File: config.mk
export PLATFORM = ihp-sg13g2
export DESIGN_NAME = hamming_loader
export DESIGN_NICKNAME = d
export VERILOG_FILES = /design/src/rtl/hamming_loader.sv
export SDC_FILE = /design/constraint.sdc
export NUM_CORES = 1
export LEC_CHECK = 0
export BUFFER_PORTS_ARGS = -buffer_cell sg13g2_buf_2
export CORE_MARGIN = 24
export CORE_UTILIZATION = 57
export DETAILED_ROUTE_END_ITERATION = 12
export GPL_TIMING_DRIVEN = 0
export PLACE_DENSITY = 0.89
export SETUP_SLACK_MARGIN = 0.15
export SYNTH_ARGS = -nofsm -noshare
export SYNTH_HDL_FRONTEND = slang
export SYNTH_SLANG_ARGS = --single-unit
File: constraint.sdc
create_clock -name clk -period 2.55 [get_ports clk]
set_clock_uncertainty 0.2 [all_clocks]
set_input_delay 0.255 -clock clk [delete_from_list [all_inputs] [get_ports clk]]
set_output_delay 0.255 -clock clk [all_outputs]
set_load 0.005 [all_outputs]
File: src/rtl/hamming_loader.sv
// hamming_loader: front end for the Hamming min/max core.
// Streams the operand bytes into the shared data memory, starts the core,
// waits for done under a watchdog, reads the min/max result bytes back and
// offers them on a valid/ready port.
//
// Ports:
//   clk, reset                  clock, asynchronous active-high reset
//   in_valid/in_data/in_ready   operand byte stream (big-endian words)
//   mem_we/mem_addr/mem_wdata   data-memory write/address port
//   mem_rdata                   data-memory read data (one-cycle latency)
//   core_start/core_done        core handshake (start pulse, done level)
//   res_valid/res_min/res_max   result port, held until res_ready
//   busy                        high unless idle in LOAD with nothing loaded
//   err_timeout                 sticky watchdog flag
module hamming_loader #(
    parameter int unsigned N_WORDS     = 32,
    parameter int unsigned RESULT_ADDR = 64,
    parameter int unsigned TIMEOUT     = 4096
) (
    input  logic       clk,
    input  logic       reset,
    input  logic       in_valid,
    input  logic [7:0] in_data,
    output logic       in_ready,
    output logic       mem_we,
    output logic [7:0] mem_addr,
    output logic [7:0] mem_wdata,
    input  logic [7:0] mem_rdata,
    output logic       core_start,
    input  logic       core_done,
    output logic       res_valid,
    output logic [4:0] res_min,
    output logic [4:0] res_max,
    input  logic       res_ready,
    output logic       busy,
    output logic       err_timeout
);

    localparam int unsigned ADDR_W  = 8;
    localparam int unsigned RES_W   = 5;
    localparam int unsigned N_BYTES = 2 * N_WORDS;
    localparam int unsigned WD_W    = (TIMEOUT > 2) ? $clog2(TIMEOUT) : 1;

    typedef enum logic [2:0] {
        S_LOAD,
        S_START,
        S_WAIT,
        S_RD_MIN,
        S_RD_MAX,
        S_CAP,
        S_OUT
    } state_t;

    state_t            state;
    state_t            state_n;
    logic [ADDR_W-1:0] byte_cnt;
    logic [WD_W-1:0]   wd_cnt;
    logic              seen_low;

    // control strobes from the FSM to the datapath registers
    logic cnt_inc;
    logic cnt_clr;
    logic wd_clr;
    logic wd_inc;
    logic seen_set;
    logic cap_min;
    logic cap_max;
    logic set_err;

    // result bytes only carry five meaningful bits
    logic rdata_hi_unused;
    assign rdata_hi_unused = ^mem_rdata[7:RES_W];

    assign busy = !((state == S_LOAD) && (byte_cnt == '0));

    // state register
    always_ff @(posedge clk or posedge reset) begin
        if (reset) begin
            state <= S_LOAD;
        end else begin
            state <= state_n;
        end
    end

    // next state, memory/core/result port decode and datapath strobes
    always_comb begin
        state_n    = state;
        in_ready   = 1'b0;
        mem_we     = 1'b0;
        mem_addr   = '0;
        mem_wdata  = '0;
        core_start = 1'b0;
        res_valid  = 1'b0;
        cnt_inc    = 1'b0;
        cnt_clr    = 1'b0;
        wd_clr     = 1'b0;
        wd_inc     = 1'b0;
        seen_set   = 1'b0;
        cap_min    = 1'b0;
        cap_max    = 1'b0;
        set_err    = 1'b0;
        unique case (state)
            S_LOAD: begin
                in_ready = 1'b1;
                mem_addr = byte_cnt;
                // reset gates the write so a held in_valid cannot write during reset
                if (in_valid && !reset) begin
                    mem_we    = 1'b1;
                    mem_wdata = in_data;
                    if (byte_cnt == ADDR_W'(N_BYTES - 1)) begin
                        cnt_clr = 1'b1;
                        state_n = S_START;
                    end else begin
                        cnt_inc = 1'b1;
                    end
                end
            end
            S_START: begin
                core_start = 1'b1;
                wd_clr     = 1'b1;
                state_n    = S_WAIT;
            end
            S_WAIT: begin
                if (!core_done) begin
                    seen_set = 1'b1;
                end
                // done only counts after it has been seen low since the start pulse
                if (core_done && seen_low) begin
                    state_n = S_RD_MIN;
                end else if (wd_cnt == WD_W'(TIMEOUT - 1)) begin
                    set_err = 1'b1;
                    state_n = S_LOAD;
                end else begin
                    wd_inc = 1'b1;
                end
            end
            S_RD_MIN: begin
                mem_addr = ADDR_W'(RESULT_ADDR);
                state_n  = S_RD_MAX;
            end
            S_RD_MAX: begin
                mem_addr = ADDR_W'(RESULT_ADDR + 1);
                cap_min  = 1'b1;
                state_n  = S_CAP;
            end
            S_CAP: begin
                cap_max = 1'b1;
                state_n = S_OUT;
            end
            S_OUT: begin
                res_valid = 1'b1;
                if (res_ready) begin
                    state_n = S_LOAD;
                end
            end
            default: begin
                state_n = S_LOAD;
            end
        endcase
    end

    // byte counter, watchdog, done qualifier, result and error registers
    always_ff @(posedge clk or posedge reset) begin
        if (reset) begin
            byte_cnt    <= '0;
            wd_cnt      <= '0;
            seen_low    <= 1'b0;
            res_min     <= '0;
            res_max     <= '0;
            err_timeout <= 1'b0;
        end else begin
            if (cnt_clr) begin
                byte_cnt <= '0;
            end else if (cnt_inc) begin
                byte_cnt <= byte_cnt + ADDR_W'(1);
            end
            if (wd_clr) begin
                wd_cnt   <= '0;
                seen_low <= 1'b0;
            end else begin
                if (wd_inc) begin
                    wd_cnt <= wd_cnt + WD_W'(1);
                end
                if (seen_set) begin
                    seen_low <= 1'b1;
                end
            end
            if (cap_min) begin
                res_min <= mem_rdata[RES_W-1:0];
            end
            if (cap_max) begin
                res_max <= mem_rdata[RES_W-1:0];
            end
            if (set_err) begin
                err_timeout <= 1'b1;
            end
        end
    end

endmodule

File: ihp-sg13g2_excerpts/config.mk
# From ihp-sg13g2/config.mk (excerpt)
# A value set with ?= is a default, which the design's own settings replace.
export DONT_USE_CELLS += \
sg13g2_lgcp_1 \
sg13g2_sighold \
sg13g2_slgcp_1 \
sg13g2_dfrbp_2
export MIN_ROUTING_LAYER    ?= Metal2
export MAX_ROUTING_LAYER    ?= Metal5
File: ihp-sg13g2_excerpts/tech.lef
# From ihp-sg13g2/lef/sg13g2_tech.lef (excerpt)
LAYER Metal2
  TYPE ROUTING ;
  DIRECTION VERTICAL ;
  PITCH 0.48 ;
  WIDTH 0.20 ;
END Metal2
LAYER Metal3
  TYPE ROUTING ;
  DIRECTION HORIZONTAL ;
  PITCH 0.42 ;
  WIDTH 0.20 ;
END Metal3
LAYER Metal4
  TYPE ROUTING ;
  DIRECTION VERTICAL ;
  PITCH 0.48 ;
  WIDTH 0.20 ;
END Metal4
LAYER Metal5
  TYPE ROUTING ;
  DIRECTION HORIZONTAL ;
  PITCH 0.42 ;
  WIDTH 0.20 ;
END Metal5
# From ihp-sg13g2/lef/sg13g2_stdcell.lef (excerpt)
SITE CoreSite
  CLASS CORE ;
  SIZE 0.48 BY 3.78 ;
END CoreSite
File: ihp-sg13g2_excerpts/setRC.tcl
# From ihp-sg13g2/setRC.tcl (excerpt)
# kohm/um and pF/um, for estimates until the routed wires are extracted.
set_layer_rc -layer Metal2 -resistance 2.53519E-03 -capacitance 1.69121E-04
set_layer_rc -layer Metal3 -resistance 1.54329E-03 -capacitance 1.82832E-04
set_layer_rc -layer Metal4 -resistance 6.31424E-04 -capacitance 1.66454E-04
set_layer_rc -layer Metal5 -resistance 6.84051E-04 -capacitance 8.57431E-05
set_wire_rc -signal -resistance 2.07259E-03 -capacitance 1.73072E-04
set_wire_rc -clock -resistance 2.48603E-03 -capacitance 1.44812E-04
File: ihp-sg13g2_excerpts/cells.lib
/* An excerpt, not the whole library; the values are those that the flow read. Cells: for some kinds
   of gate, the type with the most total area after synthesis of run 1. It also covers part of the
   worst setup path after layout of run 1. Delay tables are given for some arcs of that path, cut to
   the rows and columns near its slews and loads. Further tables are examples, with their first few
   index points only. Everything else is left out. */
/* ihp-sg13g2/lib/sg13g2_stdcell_typ_1p20V_25C.lib */
library (sg13g2_stdcell_typ_1p20V_25C) {
  delay_model : table_lookup;
  capacitive_load_unit (1,pf);
  leakage_power_unit : "1pW";
  time_unit : "1ns";
  voltage_unit : "1V";
  input_threshold_pct_fall : 50;
  input_threshold_pct_rise : 50;
  nom_temperature : 25;
  nom_voltage : 1.2;
  output_threshold_pct_fall : 50;
  output_threshold_pct_rise : 50;
  slew_lower_threshold_pct_fall : 20;
  slew_lower_threshold_pct_rise : 20;
  slew_upper_threshold_pct_fall : 80;
  slew_upper_threshold_pct_rise : 80;
  operating_conditions (sg13g2_stdcell_typ_1p20V_25C) {
    process : 1;
    temperature : 25;
    voltage : 1.2;
  }
  lu_table_template (TIMING_DELAY_7x7ds1) {
    variable_1 : input_net_transition;
    variable_2 : total_output_net_capacitance;
  }
  power_lut_template (passive_POWER_7x1ds1) {
    variable_1 : input_transition_time;
  }
  cell (sg13g2_and2_1) {
    area : 9.072;
    cell_leakage_power : 137.61;
    pin (X) {
      direction : "output";
      function : "(A*B)";
      max_capacitance : 0.3;
      timing () {
        related_pin : "B";
        timing_sense : positive_unate;
        timing_type : combinational;
        cell_rise (TIMING_DELAY_7x7ds1) {
          index_1 ("0.0966, 0.174");
          index_2 ("0.001, 0.0234");
          values ( \
            "0.101782, 0.171414", \
            "0.12286, 0.19369" \
          );
        }
      }
    }
    pin (A) {
      direction : "input";
      capacitance : 0.00254256;
      rise_capacitance : 0.00254437;
      fall_capacitance : 0.00254074;
    }
    pin (B) {
      direction : "input";
      capacitance : 0.00253612;
      rise_capacitance : 0.0025895;
      fall_capacitance : 0.00248274;
    }
  }
  cell (sg13g2_buf_1) {
    area : 7.2576;
    pin (X) {
      direction : "output";
      function : "A";
      max_capacitance : 0.3;
      timing () {
        related_pin : "A";
        timing_sense : positive_unate;
        timing_type : combinational;
        cell_rise (TIMING_DELAY_7x7ds1) {
          index_1 ("0.0186, 0.0966, 0.174, 0.3294");
          index_2 ("0.001, 0.0234, 0.039");
          values ( \
            "0.0497009, 0.115315, 0.158891", \
            "0.0829743, 0.149228, 0.192875", \
            "0.103788, 0.170779, 0.214343", \
            "0.132908, 0.202704, 0.246186" \
          );
        }
      }
    }
    pin (A) {
      direction : "input";
      capacitance : 0.00226339;
      rise_capacitance : 0.00229273;
      fall_capacitance : 0.00223405;
    }
  }
  cell (sg13g2_buf_2) {
    area : 9.072;
    pin (X) {
      direction : "output";
      function : "A";
      max_capacitance : 0.6;
      timing () {
        related_pin : "A";
        timing_sense : positive_unate;
        timing_type : combinational;
        cell_rise (TIMING_DELAY_7x7ds1) {
          index_1 ("0.0186, 0.0966, 0.174, 0.3294");
          index_2 ("0.001, 0.0468");
          values ( \
            "0.0560683, 0.126202", \
            "0.0935084, 0.164723", \
            "0.117733, 0.190429", \
            "0.152792, 0.229717" \
          );
        }
      }
    }
    pin (A) {
      direction : "input";
      capacitance : 0.00261926;
      rise_capacitance : 0.002663;
      fall_capacitance : 0.00257552;
    }
  }
  cell (sg13g2_dfrbpq_1) {
    area : 48.9888;
    cell_leakage_power : 510.516;
    pin (Q) {
      direction : "output";
      function : "IQ";
      max_capacitance : 0.3;
      timing () {
        related_pin : "CLK";
        timing_sense : non_unate;
        timing_type : rising_edge;
        cell_fall (TIMING_DELAY_7x7ds1) {
          index_1 ("0.0186, 0.0966, 0.174");
          index_2 ("0.0234, 0.039, 0.0648");
          values ( \
            "0.209118, 0.243731, 0.300859", \
            "0.246853, 0.281603, 0.338701", \
            "0.272107, 0.306819, 0.363899" \
          );
        }
      }
    }
    pin (CLK) {
      direction : "input";
      capacitance : 0.00276968;
      rise_capacitance : 0.00296935;
      fall_capacitance : 0.00253673;
      internal_power () {
        rise_power (passive_POWER_7x1ds1) {
          index_1 ("0.0186, 0.0966");
          values ( \
            "0.0110468, 0.0106605" \
          );
        }
      }
    }
    pin (D) {
      direction : "input";
      capacitance : 0.00141962;
      rise_capacitance : 0.00140953;
      fall_capacitance : 0.00142972;
    }
    pin (RESET_B) {
      direction : "input";
      capacitance : 0.00508666;
      rise_capacitance : 0.00509659;
      fall_capacitance : 0.00507838;
    }
    ff (IQ,IQN) {
      clear : "RESET_B'";
      clocked_on : "CLK";
      next_state : "D";
    }
  }
  cell (sg13g2_mux2_1) {
    area : 18.144;
    cell_leakage_power : 246.339;
    pin (X) {
      direction : "output";
      function : "(!S*A0)+(S*A1)";
      max_capacitance : 0.3;
    }
    pin (A0) {
      direction : "input";
      capacitance : 0.00278055;
      rise_capacitance : 0.00282301;
      fall_capacitance : 0.00273808;
    }
    pin (A1) {
      direction : "input";
      capacitance : 0.00288461;
      rise_capacitance : 0.0029269;
      fall_capacitance : 0.00284232;
    }
    pin (S) {
      direction : "input";
      capacitance : 0.00505031;
      rise_capacitance : 0.00509659;
      fall_capacitance : 0.00500403;
    }
  }
  cell (sg13g2_nor2b_1) {
    area : 9.072;
    pin (Y) {
      direction : "output";
      function : "!(A+!B_N)";
      max_capacitance : 0.3;
      timing () {
        related_pin : "B_N";
        timing_sense : positive_unate;
        timing_type : combinational;
        cell_rise (TIMING_DELAY_7x7ds1) {
          index_1 ("0.0966, 0.174");
          index_2 ("0.001, 0.0234, 0.039");
          values ( \
            "0.105429, 0.236985, 0.327056", \
            "0.126989, 0.258726, 0.348764" \
          );
        }
      }
    }
    pin (A) {
      direction : "input";
      capacitance : 0.00292348;
      rise_capacitance : 0.00299738;
      fall_capacitance : 0.00284958;
    }
    pin (B_N) {
      direction : "input";
      capacitance : 0.00226593;
      rise_capacitance : 0.00229613;
      fall_capacitance : 0.00223574;
    }
  }
  cell (sg13g2_nor3_2) {
    area : 16.3296;
    pin (Y) {
      direction : "output";
      function : "!(A+B+C)";
      max_capacitance : 0.6;
      timing () {
        related_pin : "A";
        timing_sense : negative_unate;
        timing_type : combinational;
        cell_rise (TIMING_DELAY_7x7ds1) {
          index_1 ("0.0186, 0.0966");
          index_2 ("0.001, 0.0468");
          values ( \
            "0.0698204, 0.274513", \
            "0.0948904, 0.301871" \
          );
        }
      }
    }
    pin (A) {
      direction : "input";
      capacitance : 0.00575969;
      rise_capacitance : 0.00569391;
      fall_capacitance : 0.00582547;
    }
    pin (B) {
      direction : "input";
      capacitance : 0.0057518;
      rise_capacitance : 0.00575015;
      fall_capacitance : 0.00575344;
    }
    pin (C) {
      direction : "input";
      capacitance : 0.00557185;
      rise_capacitance : 0.00574315;
      fall_capacitance : 0.00540054;
    }
  }
}
=== Word-level counts from Yosys, hierarchy flattened ===
Index checks and enable logic that the tools add are counted.

* Bits in registers: 35
* Bits of input ports: 21
* Output and inout port bits: 32
* Word-level logic and storage cells: 68

* Add/sub/neg operators: 2
* Eq/ne operators: 12
* Multiplexer cells: 36
* Reductions and logical operators: 11

{| class="wikitable"
|+ Operators with widths
! kind !! count
|-
| $mux 8 || 4
|-
| $mux 12 || 2
|-
| $pmux 8 s3 || 1
|-
| $mux 1 || 23
|-
| $pmux 3 s7 || 1
|-
| $mux 3 || 5
|-
| $add 12x1->12 const B || 1
|-
| $eq 12x12->1 const B || 1
|-
| $eq 3x3->1 const B || 3
|-
| $add 8x1->8 const B || 1
|-
| $eq 8x6->1 const B || 1
|-
| $logic_not 8->1 || 1
|-
| $eq 3x2->1 const B || 2
|-
| $reduce_bool 2->1 || 3
|-
| $ne 2x1->1 const B || 2
|-
| $reduce_and 4->1 || 1
|-
| $eq 3x1->1 const B || 1
|-
| $logic_and 1x1->1 || 3
|-
| $logic_not 3->1 || 1
|-
| $ne 3x3->1 const B || 1
|-
| $logic_not 1->1 || 2
|-
| $ne 2x2->1 const B || 1
|}

=== Depth between registers and ports, before layout ===
Gate-level depths: netlist of run 1.

* Word-level depth: 6
* Gate-level depth with buffers: 5
* Depth with buffers taken out: 5

=== Worst setup path before layout of run 1 ===
Ideal clock, no wire load.

* Path kind: reg2out
* From: register state[2]
* To: output mem_wdata[0]
* Arrival time: 0.858 ns
* Required time: 2.095 ns
* Slack: 1.237 ns
* Cell stages (with the launch flop): 5
* Buffers on the path: 1
* Cells stage by stage: dfrbpq_1 > nor3_2 > nor2b_1 > buf_2 > and2_1

* Cells in the longest elaborated chain, start to end: 2

{| class="wikitable"
|+ Ends and longest elaborated chain
! item !! RTL line !! source
|-
| start: declaration || 54 || <nowiki>state_t state;</nowiki>
|-
| start signal: assignment || 81 || <nowiki>state <= state_n;</nowiki>
|-
| $logic_not 3->1 || 102 || <nowiki>unique case (state)</nowiki>
|-
| $mux 8 || 102 ||
|-
| end: declaration || 27 || <nowiki>output logic [7:0] mem_wdata,</nowiki>
|}

No other way between the ends.

=== Worst setup path after layout of run 1 ===
* From: register state[2]
* To: output mem_wdata[2]

Same word-level chain as after synthesis.

=== Use of the excerpt's cells after synthesis of run 1 ===
{| class="wikitable"
|+ Cells by type
! cell type !! count !! area of all instances (sq um)
|-
| dfrbpq_1 || 35 || 1,714.6
|-
| mux2_1 || 16 || 290.3
|-
| and2_1 || 17 || 154.2
|-
| nor2b_1 || 5 || 45.4
|-
| buf_1 || 6 || 43.5
|-
| nor3_2 || 1 || 16.3
|-
| buf_2 || 1 || 9.1
|-
| other types (21) || 111 || 1,094.0
|-
| total || 192 || 3,367.5
|}

=== Cell delays on the worst setup path of the routed design of run 1 ===
With extracted wires. A load is pins plus wire; the timer also models wire resistance, so a delay can differ from the table's value at that load.

* Path kind: reg2out
* Clock arrival at the launching flip-flop: 0.2192 ns

{| class="wikitable"
|+ Arc by arc
! cell type !! arc !! edges !! wire delay to the input (ns) !! input slew (ns) !! fanout !! load capacitance (pF) !! arc delay (ns)
|-
| dfrbpq_1 || CLK to Q || rise to fall || 0.0000 || 0.0404 || 6 || 0.0258 || 0.2248
|-
| nor3_2 || A to Y || fall to rise || 0.0003 || 0.0848 || 2 || 0.0135 || 0.1473
|-
| buf_1 || A to X || rise to rise || 0.0002 || 0.1195 || 8 || 0.0285 || 0.1696
|-
| nor2b_1 || B_N to Y || rise to rise || 0.0001 || 0.1223 || 5 || 0.0201 || 0.2249
|-
| buf_2 || A to X || rise to rise || 0.0003 || 0.1841 || 3 || 0.0139 || 0.1406
|-
| buf_1 || A to X || rise to rise || 0.0001 || 0.0448 || 8 || 0.0274 || 0.1377
|-
| and2_1 || B to X || rise to rise || 0.0002 || 0.1176 || 1 || 0.0051 || 0.1203
|-
| buf_2 || A to X || rise to rise || 0.0001 || 0.0356 || 1 || 0.0088 || 0.0761
|}

* Arrival time: 1.4620 ns
* Required time: 2.0950 ns
* Slack: 0.6330 ns

==> results of run 1 <==
-- power breakdown --
part | internal [mW] | total (mW) | switching [mW]
clock network | 0.135 | 0.266 | 0.131
registers | 0.981 | 1.07 | 0.0904
logic | 0.265 | 0.513 | 0.248
-- registers in the layout (all words and copies together) (netlist names) --
register,cells
res_max,5
res_min,5
byte_cnt,8
state,3
err_timeout,1
seen_low,1
wd_cnt,12
-- worst max-delay path, delay by kind of cell, from the launching register on --
family                 cells  cell delay, ps
buffers and inverters      4             530
AND/OR/NAND/NOR            3             490
flip-flops                 1             220
-- path summary, 6_finish.rpt --
| path | start | to | slack, ps | depth (start not counted) |
|---|---|---|---|---|
| max | state[2]$_DFFE_PP0P_ | mem_wdata[2] | 630 | 7 |
| min | mem_rdata[2] | res_max[2]$_DFFE_PP0P_ | 30 | 2 |
| max reg2reg | wd_cnt[1]$_DFFE_PP0P_ | wd_cnt[3]$_DFFE_PP0P_ | 910 | 6 |
| min reg2reg | byte_cnt[5]$_DFFE_PP0P_ | byte_cnt[5]$_DFFE_PP0P_ | 110 | 1 |
| max in group asynchronous | reset | byte_cnt[3]$_DFFE_PP0P_ | 1310 | 5 |
| min in group asynchronous | reset | wd_cnt[0]$_DFFE_PP0P_ | 290 | 3 |
-- area by class of cell --
type | count | area share, %
Buffer | 9 | 2.45
Clock buffer | 9 | 3.21
Clock inverter | 5 | 0.668
Inverter | 11 | 1.47
Multi-Input combinational cell | 137 | 36.7
Sequential cell | 35 | 42.1
Timing Repair Buffer | 63 | 13.4
-- kinds of logic (layout without fill, tap and decap cells) --
group	Yosys count	in the layout	synth area share, %
buffers and inverters	20	97	4.74
XOR/XNOR	10	10	4.31
multiplexers	16	16	8.62
AO/OA/AOI/OAI	22	22	6.14
AND/OR/NAND/NOR	89	89	25.3
flip-flops	35	35	50.9
-- layout by cell type, fill, tap and decap left out, types with 3 or more instances in the layout --
master           instances
sg13g2_nor2b_1           5
sg13g2_dfrbpq_1         35
sg13g2_nor4_1            3
sg13g2_xor2_1            6
sg13g2_and4_1            3
sg13g2_nand4_1           6
sg13g2_a21oi_1           4
sg13g2_inv_1            16
sg13g2_nor3_1            3
sg13g2_nand3_1          16
sg13g2_and2_1           17
sg13g2_nand2_1          11
sg13g2_buf_1            20
sg13g2_or2_1             3
sg13g2_o21ai_1          15
sg13g2_buf_2            50
sg13g2_mux2_1           16
sg13g2_buf_4             9
sg13g2_xnor2_1           4
sg13g2_and3_1            6
sg13g2_nor2_1            9
-- metal layers --
| metal | part of all wire (%) | up-vias | global-route usage, % |
|---|---|---|---|
| Metal3 | 47 | 18 | 9.63 |
| Metal1 | - | 840 | - |
| Metal2 | 52 | 698 | 14.9 |
| Metal4 | 1.1 | 0 | 0 |
| Metal5 | 0 | - | 0 |
-- stage by stage --
step                worst slack [ps]  std cells  hold slack (ps)
detailed placement               876        255             98.3
floorplan                       1240        192             75.0
global placement                1010        241             90.7
CTS                              621        269             19.8
finish                           633        269             26.5
global route                     518        269             12.3
==> impl_metrics.csv, run 1 <==
group,metric,value,unit
status,status,"finished, final reports clean",
routing,wl_metal2,3.39,mm
clock_network,numCtsBuffers,9,
sta,finalSetupViolCount,0,
final_layout,area.sequential,1710,µm²
critical_path,critPathLaunchType,"flip-flop",
critical_path,critical_path_arrival,1460,ps
sta,actual_slew_at_the_worst_max_slew_pin,367,ps
clock_network,clock_slew_at_reported_path_ffs,40,ps
final_layout,multi_input_area,1490,µm²
final_layout,design.final.nets,287,
final_layout,post-route-util,73.8,%
floorplan,die_height,125,µm
routing,postRouteWirelength,6.51,mm
global_route,grt_start_max_net_pins,9,
global_route,global_route.overflow_total,0,
critical_path,critPathCaptureType,"output pin",
critical_path,worstPathMaxFanout,8,
place,port-buffer-count,49,
pwr,power_density,454,nW/µm²
routing,dr_wl_metal4,73,µm
floorplan,core,5520,µm²
floorplan,ios,53,
place,post_dp_cell_area,3910,µm²
global_route,grt_util_all_layers,5.97,%
synth,synth_area_leader_cell,"sg13g2_dfrbpq_1",
routing,routed-wl-metal3,3.05,mm
sta,hold_viol_final,0,
synth,yosys.cell_count.top_type,"sg13g2_dfrbpq_1",
clock_network,postCtsSetupBuffers,0,
synth,synth.avg_cell_area,17.5,µm²
synth,synth.lib_cells_used.distinct,28,
flow_run,cap_violations,0,
critical_path,path_cells,"nor3_2, buf_1, nor2b_1, buf_2, buf_1, and2_1, buf_2",
routing,vias_per_cell,5.78,
final_layout,area_growth,20.9,%
critical_path,cp_data_required_time,2100,ps
synth,yosys_warnings,1,
synth,ys.flop_type,"sg13g2_dfrbpq_1",
sta,period_minus_slack,1920,ps
synth,synth_area_leaders,"sg13g2_dfrbpq_1 51%, sg13g2_mux2_1 8.6%, sg13g2_and2_1 4.6%",
pwr,vdd.ir_drop.worst,5.89,mV
routing,final_antenna_net_count,0,
routing,wire_per_inst,24.2,µm
final_layout,final_area,4070,µm²
routing,drt-pass1-iter-count,4,
floorplan,die-width,125,µm
global_route,global_route_wire_length_before_repair,10.3,mm
clock_network,h-tree-depth,3,
synth,syn_nets,213,
global_route,antenna_found_initial,0,
synth,post_synth_most_frequent_cells,"35 x sg13g2_dfrbpq_1, 17 x sg13g2_and2_1, 16 x sg13g2_mux2_1, 16 x sg13g2_nand3_1, 15 x sg13g2_o21ai_1",
sta,final_max_slew_viol_count,0,
routing,num_vias,1556,
synth,post-synth-top-area-fraction,50.9,%
pwr,report.power.total,1.85,mW
clock_network,ctsRootBufferMaster,"sg13g2_buf_4",
synth,synth_area,3370,µm²
synth,postSynthRegisterBits,35,
critical_path,critical-path-slowest-cell,"sg13g2_dfrbpq_1",
sta,layout_worst_path_cycle_share,75.2,%
clock_network,cts.sink_count,35,
critical_path,cpPeakStageDelay,220,ps
place,routabilityCongestion,0.593,
sta,fanout_violations,0,
pwr,leakage_power_of_the_design,118,nW
floorplan,placementRows,19,
sta,rsz0062_at_grt,"false",
sta,max_clock_freq,522,MHz
floorplan,fp.dieArea,15600,µm²
clock_network,worst_skew_pair.late_latency,220,ps
synth,seq_area_frac_synth,50.9,%
clock_network,maximum_number_of_buffers_from_clock_root_to_sink,2,
final_layout,antennaDiodeCount,0,
clock_network,tritoncts,"built",
floorplan,nWellTaps,0,
clock_network,post_cts_resize_count,0,
final_layout,layout.filler_cells,243,
clock_network,cts.hold.buffers_added,0,
critical_path,path_class,"flip-flop to output pin",
sta,fin_tns_setup,0,ps
synth,netlist_instances,192,
sta,worst_case_headroom_to_the_max_slew_limit,85.4,%
floorplan,floorplan.initialDensity,61.1,%
place,detailed_place_hpwl,5.11,mm
routing,drt-initial-drc-count,125,
routing,drcViolationCount,0,
worst_hold_path,class_of_the_most_critical_hold_timing_path,"primary input to flip-flop",
global_route,via_count_of_the_first_global_routing_pass,1605,
final_layout,drive_above_1_share,23.4,%
Note: power is estimated with default switching activity, not from simulation.
==> run 2: changes to the inputs <==
--- a/config.mk
+++ b/config.mk
@@ -5,12 +5,13 @@
 export SDC_FILE = /design/constraint.sdc
 export NUM_CORES = 1
 export LEC_CHECK = 0
+export ABC_AREA = 1
 export BUFFER_PORTS_ARGS = -buffer_cell sg13g2_buf_2
 export CORE_MARGIN = 24
-export CORE_UTILIZATION = 57
+export CORE_UTILIZATION = 53
 export DETAILED_ROUTE_END_ITERATION = 12
 export GPL_TIMING_DRIVEN = 0
-export PLACE_DENSITY = 0.89
+export PLACE_DENSITY = 0.84
 export SETUP_SLACK_MARGIN = 0.15
 export SYNTH_ARGS = -nofsm -noshare
 export SYNTH_HDL_FRONTEND = slang
==> constraint.sdc (replaced) <==
create_clock -name clk -period 1.87 [get_ports clk]
set_clock_uncertainty 0.2 [all_clocks]
set_input_delay 0.187 -clock clk [delete_from_list [all_inputs] [get_ports clk]]
set_output_delay 0.187 -clock clk [all_outputs]
set_load 0.005 [all_outputs]
==> run 2 against run 1 <==
Compared with the run above: setup slack lost 360 ps; register-to-register slack worse by 640 ps; largest power group unchanged; combinational power rose by 45%; critical endpoint unchanged.
==> impl_metrics.csv, run 2 <==
group,metric,value,unit
routing,num_vias,1690,
worst_hold_path,class_of_the_most_critical_hold_timing_path,"flip-flop to flip-flop",
sta,max_clock_freq,627,MHz
critical_path,worstPathMaxFanout,8,
sta,final_max_slew_viol_count,0,
synth,synth-xor-area-share,3.10,%
routing,final_antenna_net_count,0,
floorplan,floorplan.initialDensity,55.5,%
synth,combinational_family_with_the_most_area_after_synthesis,"simple AND/OR/NAND/NOR gates",
synth,synth.lib_cells_used.distinct,23,
sta,period_minus_slack,1600,ps
final_layout,antennaDiodeCount,0,
clock_network,clock_slew_at_reported_path_ffs,40,ps
sta,hold_viol_final,0,
synth,seq_area_frac_synth,52.3,%
final_layout,number_of_flip_flops_in_the_largest_register,12,
sta,rsz0062_at_grt,"false",
routing,routed-wl-metal3,2.58,mm
final_layout,layout.filler_cells,287,
worst_hold_path,hp-start,"err_timeout$_DFFE_PP0P_",
pwr,pwr-share-seq,56.3,%
synth,netlist_instances,223,
global_route,antenna_found_initial,0,
final_layout,drive_above_1_share,24.3,%
pwr,intPower,1.85,mW
routing,drt-pass1-iter-count,4,
critical_path,cpPeakStageDelay,200,ps
clock_network,worst_skew_pair.late_latency,220,ps
routing,postRouteWirelength,6.85,mm
global_route,grt_util_all_layers,6.01,%
place,post_dp_cell_area,3820,µm²
final_layout,largest-register,"wd_cnt",
floorplan,core,5910,µm²
floorplan,placementRows,20,
synth,synth.area.mux_share,0,%
pwr,power_frac_clock,14.3,%
final_layout,layout_commonest_cell,"sg13g2_buf_2",
synth,ys.flop_type,"sg13g2_dfrbpq_1",
sta,finalHoldWorstSlack,84.4,ps
routing,vias_per_cell,5.40,
pwr,swShare,27.0,%
clock_network,ctsRootBufferMaster,"sg13g2_buf_4",
place,routabilityCongestion,0.501,
sta,postLayoutSetupSlackWorst,274,ps
floorplan,nWellTaps,0,
critical_path,path_depth,11,
synth,synth.avg_cell_area,14.7,µm²
global_route,global_route_wire_length_before_repair,10.5,mm
final_layout,area_growth,27.5,%
routing,drcViolationCount,0,
floorplan,fp.dieArea,16000,µm²
critical_path,cp_num_buf_inv,7,
sta,layout_worst_path_cycle_share,85.3,%
synth,synth_area_leader_cell,"sg13g2_dfrbpq_1",
floorplan,ios,53,
critical_path,critPathCaptureType,"output pin",
clock_network,tritoncts,"built",
critical_path,cp_data_required_time,1480,ps
routing,dr_wl_metal4,182,µm
final_layout,final_area,4180,µm²
global_route,grt_start_max_net_pins,9,
clock_network,h-tree-depth,3,
worst_hold_path,timing.hold.worst_path_depth,2,
routing,wire_per_inst,21.9,µm
global_route,global_route.overflow_total,0,
clock_network,cts.sink_count,35,
sta,finalSetupViolCount,0,
synth,synth-compound-area-share,5.59,%
place,detailed_place_hpwl,5.24,mm
floorplan,die-width,127,µm
synth,post_synth_most_frequent_cells,"38 x sg13g2_nand2_1, 35 x sg13g2_dfrbpq_1, 34 x sg13g2_inv_1",
routing,drt-initial-drc-count,136,
synth,yosys.area_share.simple,30.9,%
synth,yosys_warnings,1,
final_layout,reg.largest.list,"wd_cnt (12), byte_cnt (8)",
floorplan,die_height,127,µm
synth,yosys.cell_count.top_type,"sg13g2_nand2_1",
critical_path,crit_start,"state[0]$_DFFE_PP0P_",
synth,postSynthRegisterBits,35,
routing,wl_metal2,4.07,mm
critical_path,path_class,"flip-flop to output pin",
final_layout,layout_common_cells,"51 x sg13g2_buf_2, 38 x sg13g2_nand2_1, 37 x sg13g2_inv_1",
synth,post-synth-top-area-fraction,52.3,%
pwr,vdd.ir_drop.worst,5.27,mV
sta,actual_slew_at_the_worst_max_slew_pin,233,ps
clock_network,maximum_number_of_buffers_from_clock_root_to_sink,2,
critical_path,timing.reg2reg.worst_path_depth,10,
critical_path,critical_path_arrival,1210,ps
critical_path,critPathLaunchType,"flip-flop",
critical_path,critPathMostFrequentCell,"sg13g2_nor2_2",
place,dp_slack,96.6,ps
status,status,"finished, final reports clean",
sta,worst_case_headroom_to_the_max_slew_limit,90.7,%
pwr,combinationalPowerShare,29.5,%
critical_path,path_cells,"nor2_2, inv_2, nor2_2, inv_2, buf_4, nor2_2, inv_1, buf_2, buf_4, nor2b_1, buf_2",
clock_network,numCtsBuffers,9,
critical_path,critical-path-slowest-cell,"sg13g2_dfrbpq_2",
global_route,via_count_of_the_first_global_routing_pass,1664,
synth,synth_area,3280,µm²
sta,fanout_violations,0,
place,port-buffer-count,49,
pwr,report.power.total,2.53,mW
synth,synth_area_leaders,"sg13g2_dfrbpq_1 52%, sg13g2_nand2_1 8.4%, sg13g2_inv_1 5.6%",
critical_path,path_delay_family,"buffers and inverters",
critical_path,rr_startpoint,"wd_cnt[1]$_DFFE_PP0P_",
pwr,total_switching_power,682,µW
final_layout,design.final.nets,331,
sta,fin_tns_setup,0,ps
pwr,power_density,605,nW/µm²
synth,syn_nets,244,
flow_run,cap_violations,0,
pwr,leakage_power_of_the_design,134,nW
run 2: worst reg2reg max path: stages, from the launching register on:
cell and delay [ps]:
sg13g2_dfrbpq_1 210, sg13g2_nand2_2 100, sg13g2_nor3_2 120, sg13g2_nand4_1 160, sg13g2_nor3_2 140, sg13g2_nand3_1 140
sg13g2_nand2_2 80, sg13g2_buf_8 80, sg13g2_buf_2 120, sg13g2_nand3_1 90, sg13g2_nand2_1 50
run 2: per-layer routing:
metal	vias up	track usage, %	share of wire (%)
Metal5	-	0	0.28
Metal4	4	0	2.7
Metal3	43	8.33	38
Metal2	730	16.7	59
Metal1	913	-	-
run 2: logic make-up (layout without fill, tap and decap cells):
group | Yosys count | count (layout)
and+or+nand+nor | 119 | 119
buffers and inverters | 42 | 132
DFF | 35 | 35
AOI/OAI and AO/OA | 20 | 20
xor gates and xnor gates | 7 | 7
run 2: path summary, 6_finish.rpt:
check	to	slack (ps)
setup / recovery	mem_wdata[2]	270
hold / removal	err_timeout$_DFFE_PP0P_	80
setup reg to reg	wd_cnt[8]$_DFFE_PP0P_	270
hold reg to reg	err_timeout$_DFFE_PP0P_	80
max in group asynchronous	byte_cnt[5]$_DFFE_PP0P_	750
min in group asynchronous	wd_cnt[2]$_DFFE_PP0P_	230
run 2: power groups by stage:
stage	Combinational, mW	Sequential (mW)	Clock [mW]
global route	0.833	1.44	0.400
CTS	0.719	1.42	0.369
floorplan	0.389	1.41	0
detailed placement	0.702	1.43	0
global placement	0.650	1.42	0
finish	0.745	1.42	0.361
run 2: layout make-up:
class / instances / area, µm² / area share [%]
buffer: 7 / 76.2 / 1.82
clock buffer: 9 / 131 / 3.12
clock inverter: 5 / 27.2 / 0.651
inverter: 35 / 196 / 4.69
multi-input combinational: 146 / 1300 / 31.2
sequential: 35 / 1720 / 41.1
timing repair buffer: 76 / 729 / 17.4
run 2: per-stage QoR:
| stage | utilization, % | instances |
|---|---|---|
| final | 70.7 | 313 |
| after global placement | 63.0 | 272 |
| after global routing | 70.7 | 313 |
| after detailed placement | 64.6 | 285 |
| after floorplan | - | 223 |
| after CTS | 69.7 | 309 |
run 2: timing repair:
| action | CTS | global route |
|---|---|---|
| gates resized for setup | 4 | 6 |
| setup buffers | 3 | 3 |
| endpoints found under the hold margin | 12 | 1 |
| endpoints found under the setup margin | 17 | 17 |
| pin swaps | 3 | 1 |
| hold buffers | 7 | 1 |
==> run 3: changes to the inputs <==
==> constraint.sdc (replaced) <==
create_clock -name clk -period 1.87 [get_ports clk]
set_clock_uncertainty 0.2 [all_clocks]
set_input_delay 0.187 -clock clk [delete_from_list [all_inputs] [get_ports clk]]
set_output_delay 0.187 -clock clk [all_outputs]
set_load 0.1 [all_outputs]
==> run 3 against run 2 <==
Compared with the run above: flip-flop and latch count did not move; via count up 4.7%; die area stayed put; register-to-register slack about the same; global-route usage grew 0.63 points.
==> impl_metrics.csv, run 3 (synthesis gave the netlist of run 2 again) <==
group,metric,value,unit
status,status,"finished, final reports clean",
global_route,antenna_found_initial,0,
critical_path,worstPathMaxFanout,8,
global_route,grt_start_max_net_pins,9,
floorplan,core,5910,µm²
clock_network,cts.sink_count,35,
place,post-place-cells,286,
clock_network,clock_slew_at_reported_path_ffs,40,ps
sta,final_max_slew_viol_count,0,
sta,hold_viol_final,0,
sta,worst_case_headroom_to_the_max_slew_limit,90.7,%
critical_path,critPathCaptureType,"output pin",
final_layout,reg.largest.list,"wd_cnt (12), byte_cnt (8)",
floorplan,die_height,127,µm
sta,actual_slew_at_the_worst_max_slew_pin,233,ps
place,post_dp_cell_area,3890,µm²
pwr,vdd.ir_drop.worst,12.7,mV
final_layout,post-route-util,74.4,%
final_layout,final_area,4400,µm²
routing,drt-pass1-iter-count,4,
final_layout,antennaDiodeCount,0,
clock_network,worst_skew_pair.late_latency,220,ps
clock_network,ctsRootBufferMaster,"sg13g2_buf_4",
routing,wire_per_inst,23.4,µm
floorplan,fp.dieArea,16000,µm²
routing,drcViolationCount,0,
floorplan,nWellTaps,0,
floorplan,placementRows,20,
sta,period_minus_slack,1650,ps
pwr,report.power.total,3.40,mW
final_layout,design.final.nets,335,
routing,vias_per_cell,5.55,
flow_run,cap_violations,0,
worst_hold_path,class_of_the_most_critical_hold_timing_path,"primary input to asynchronous set/reset pin",
routing,final_antenna_net_count,0,
clock_network,h-tree-depth,3,
critical_path,critical_path_arrival,1260,ps
place,routabilityCongestion,0.502,
place,detailed_place_hpwl,5.32,mm
clock_network,tritoncts,"built",
sta,fanout_violations,0,
floorplan,die-width,127,µm
final_layout,final_cells,319,
final_layout,layout_commonest_cell,"sg13g2_buf_2",
place,port-buffer-count,49,
global_route,grt_util_all_layers,6.64,%
sta,finalSetupViolCount,0,
routing,drt-initial-drc-count,105,
critical_path,path_class,"flip-flop to output pin",
critical_path,cp_data_required_time,1480,ps
routing,postRouteWirelength,7.47,mm
floorplan,ios,53,
sta,rsz0062_at_grt,"false",
global_route,global_route_wire_length_before_repair,11.4,mm
routing,num_vias,1769,
sta,layout_worst_path_cycle_share,88.2,%
final_layout,drive_above_1_share,28.2,%
final_layout,layout_common_cells,"43 x sg13g2_buf_2, 38 x sg13g2_nand2_1, 36 x sg13g2_inv_1",
clock_network,maximum_number_of_buffers_from_clock_root_to_sink,2,
floorplan,floorplan.initialDensity,55.5,%
sta,fin_tns_setup,0,ps
critical_path,critPathLaunchType,"flip-flop",
pwr,power_density,773,nW/µm²
final_layout,area_growth,34.1,%
final_layout,largest-register,"wd_cnt",
pwr,leakage_power_of_the_design,126,nW
clock_network,numCtsBuffers,9,
final_layout,number_of_flip_flops_in_the_largest_register,12,
global_route,via_count_of_the_first_global_routing_pass,1775,
sta,max_clock_freq,606,MHz
global_route,global_route.overflow_total,0,
==> run 3: worst paths after layout <==
path                                       start               endpoint  slack, ps  cells past startpoint
setup / recovery            state[0]$_DFFE_PP0P_           mem_wdata[2]        220                     11
hold / removal                             reset   state[2]$_DFFE_PP0P_         80                      3
setup reg to reg           wd_cnt[1]$_DFFE_PP0P_  wd_cnt[5]$_DFFE_PP0P_        280                     10
hold reg to reg            wd_cnt[2]$_DFFE_PP0P_  wd_cnt[2]$_DFFE_PP0P_         90                      2
max in group asynchronous                  reset  wd_cnt[0]$_DFFE_PP0P_        960                      4
min in group clk           wd_cnt[2]$_DFFE_PP0P_  wd_cnt[2]$_DFFE_PP0P_         90                      2
==> run 3: critical path, cell delays in order, from the launching register on <==
cell and delay (ps):
sg13g2_dfrbpq_2 210, sg13g2_nor2_2 80, sg13g2_inv_2 50, sg13g2_nor2_2 80
sg13g2_inv_4 40, sg13g2_buf_8 80, sg13g2_nor2_2 80, sg13g2_inv_2 50
sg13g2_buf_8 80, sg13g2_buf_8 80, sg13g2_nor2b_2 80, sg13g2_buf_8 130
==> run 3: metal layers <==
metal   up-vias  track usage [%]  routed length [µm]  part of all wire (%)
Metal1      924                -                   -                     -
Metal2      802             18.4                4430                    59
Metal3       43             9.23                2810                    38
Metal4        0                0                 226                   3.0
Metal5        -                0                   0                     0
==> run 3: cell type report <==
| class | count | area, µm² |
|---|---|---|
| plain buffers | 7 | 90.7 |
| clock buffers | 11 | 145 |
| clock inverters | 5 | 27.2 |
| fillers | 272 | 1520 |
| inverters | 35 | 201 |
| multi-input cells | 146 | 1340 |
| flip-flops and latches | 35 | 1720 |
| repair buffers | 80 | 875 |
==> run 3: what timing repair did <==
action / 4_1_cts / 5_1_grt
setup buffers: 3 / 7
pin swaps: 3 / 8
endpoints found under the setup margin: 17 / 18
gates resized for setup: 16 / 11
hold buffers: 7 / 0
endpoints found under the hold margin: 12 / 0
==> run 3: metrics by stage <==
step / setup slack (ps) / hold WS [ps]
final: 220 / 81.5
after floorplan: -275 / 68.0
after CTS: 151 / 70.4
after detailed placement: -111 / 75.0
after global routing: 132 / 71.9
after global placement: 66.7 / 71.9
==> run 3: power breakdown <==
part	total, mW	internal, mW	switching (mW)
logic	1.59	0.402	1.19
registers	1.43	1.33	0.107
clock network	0.371	0.196	0.175
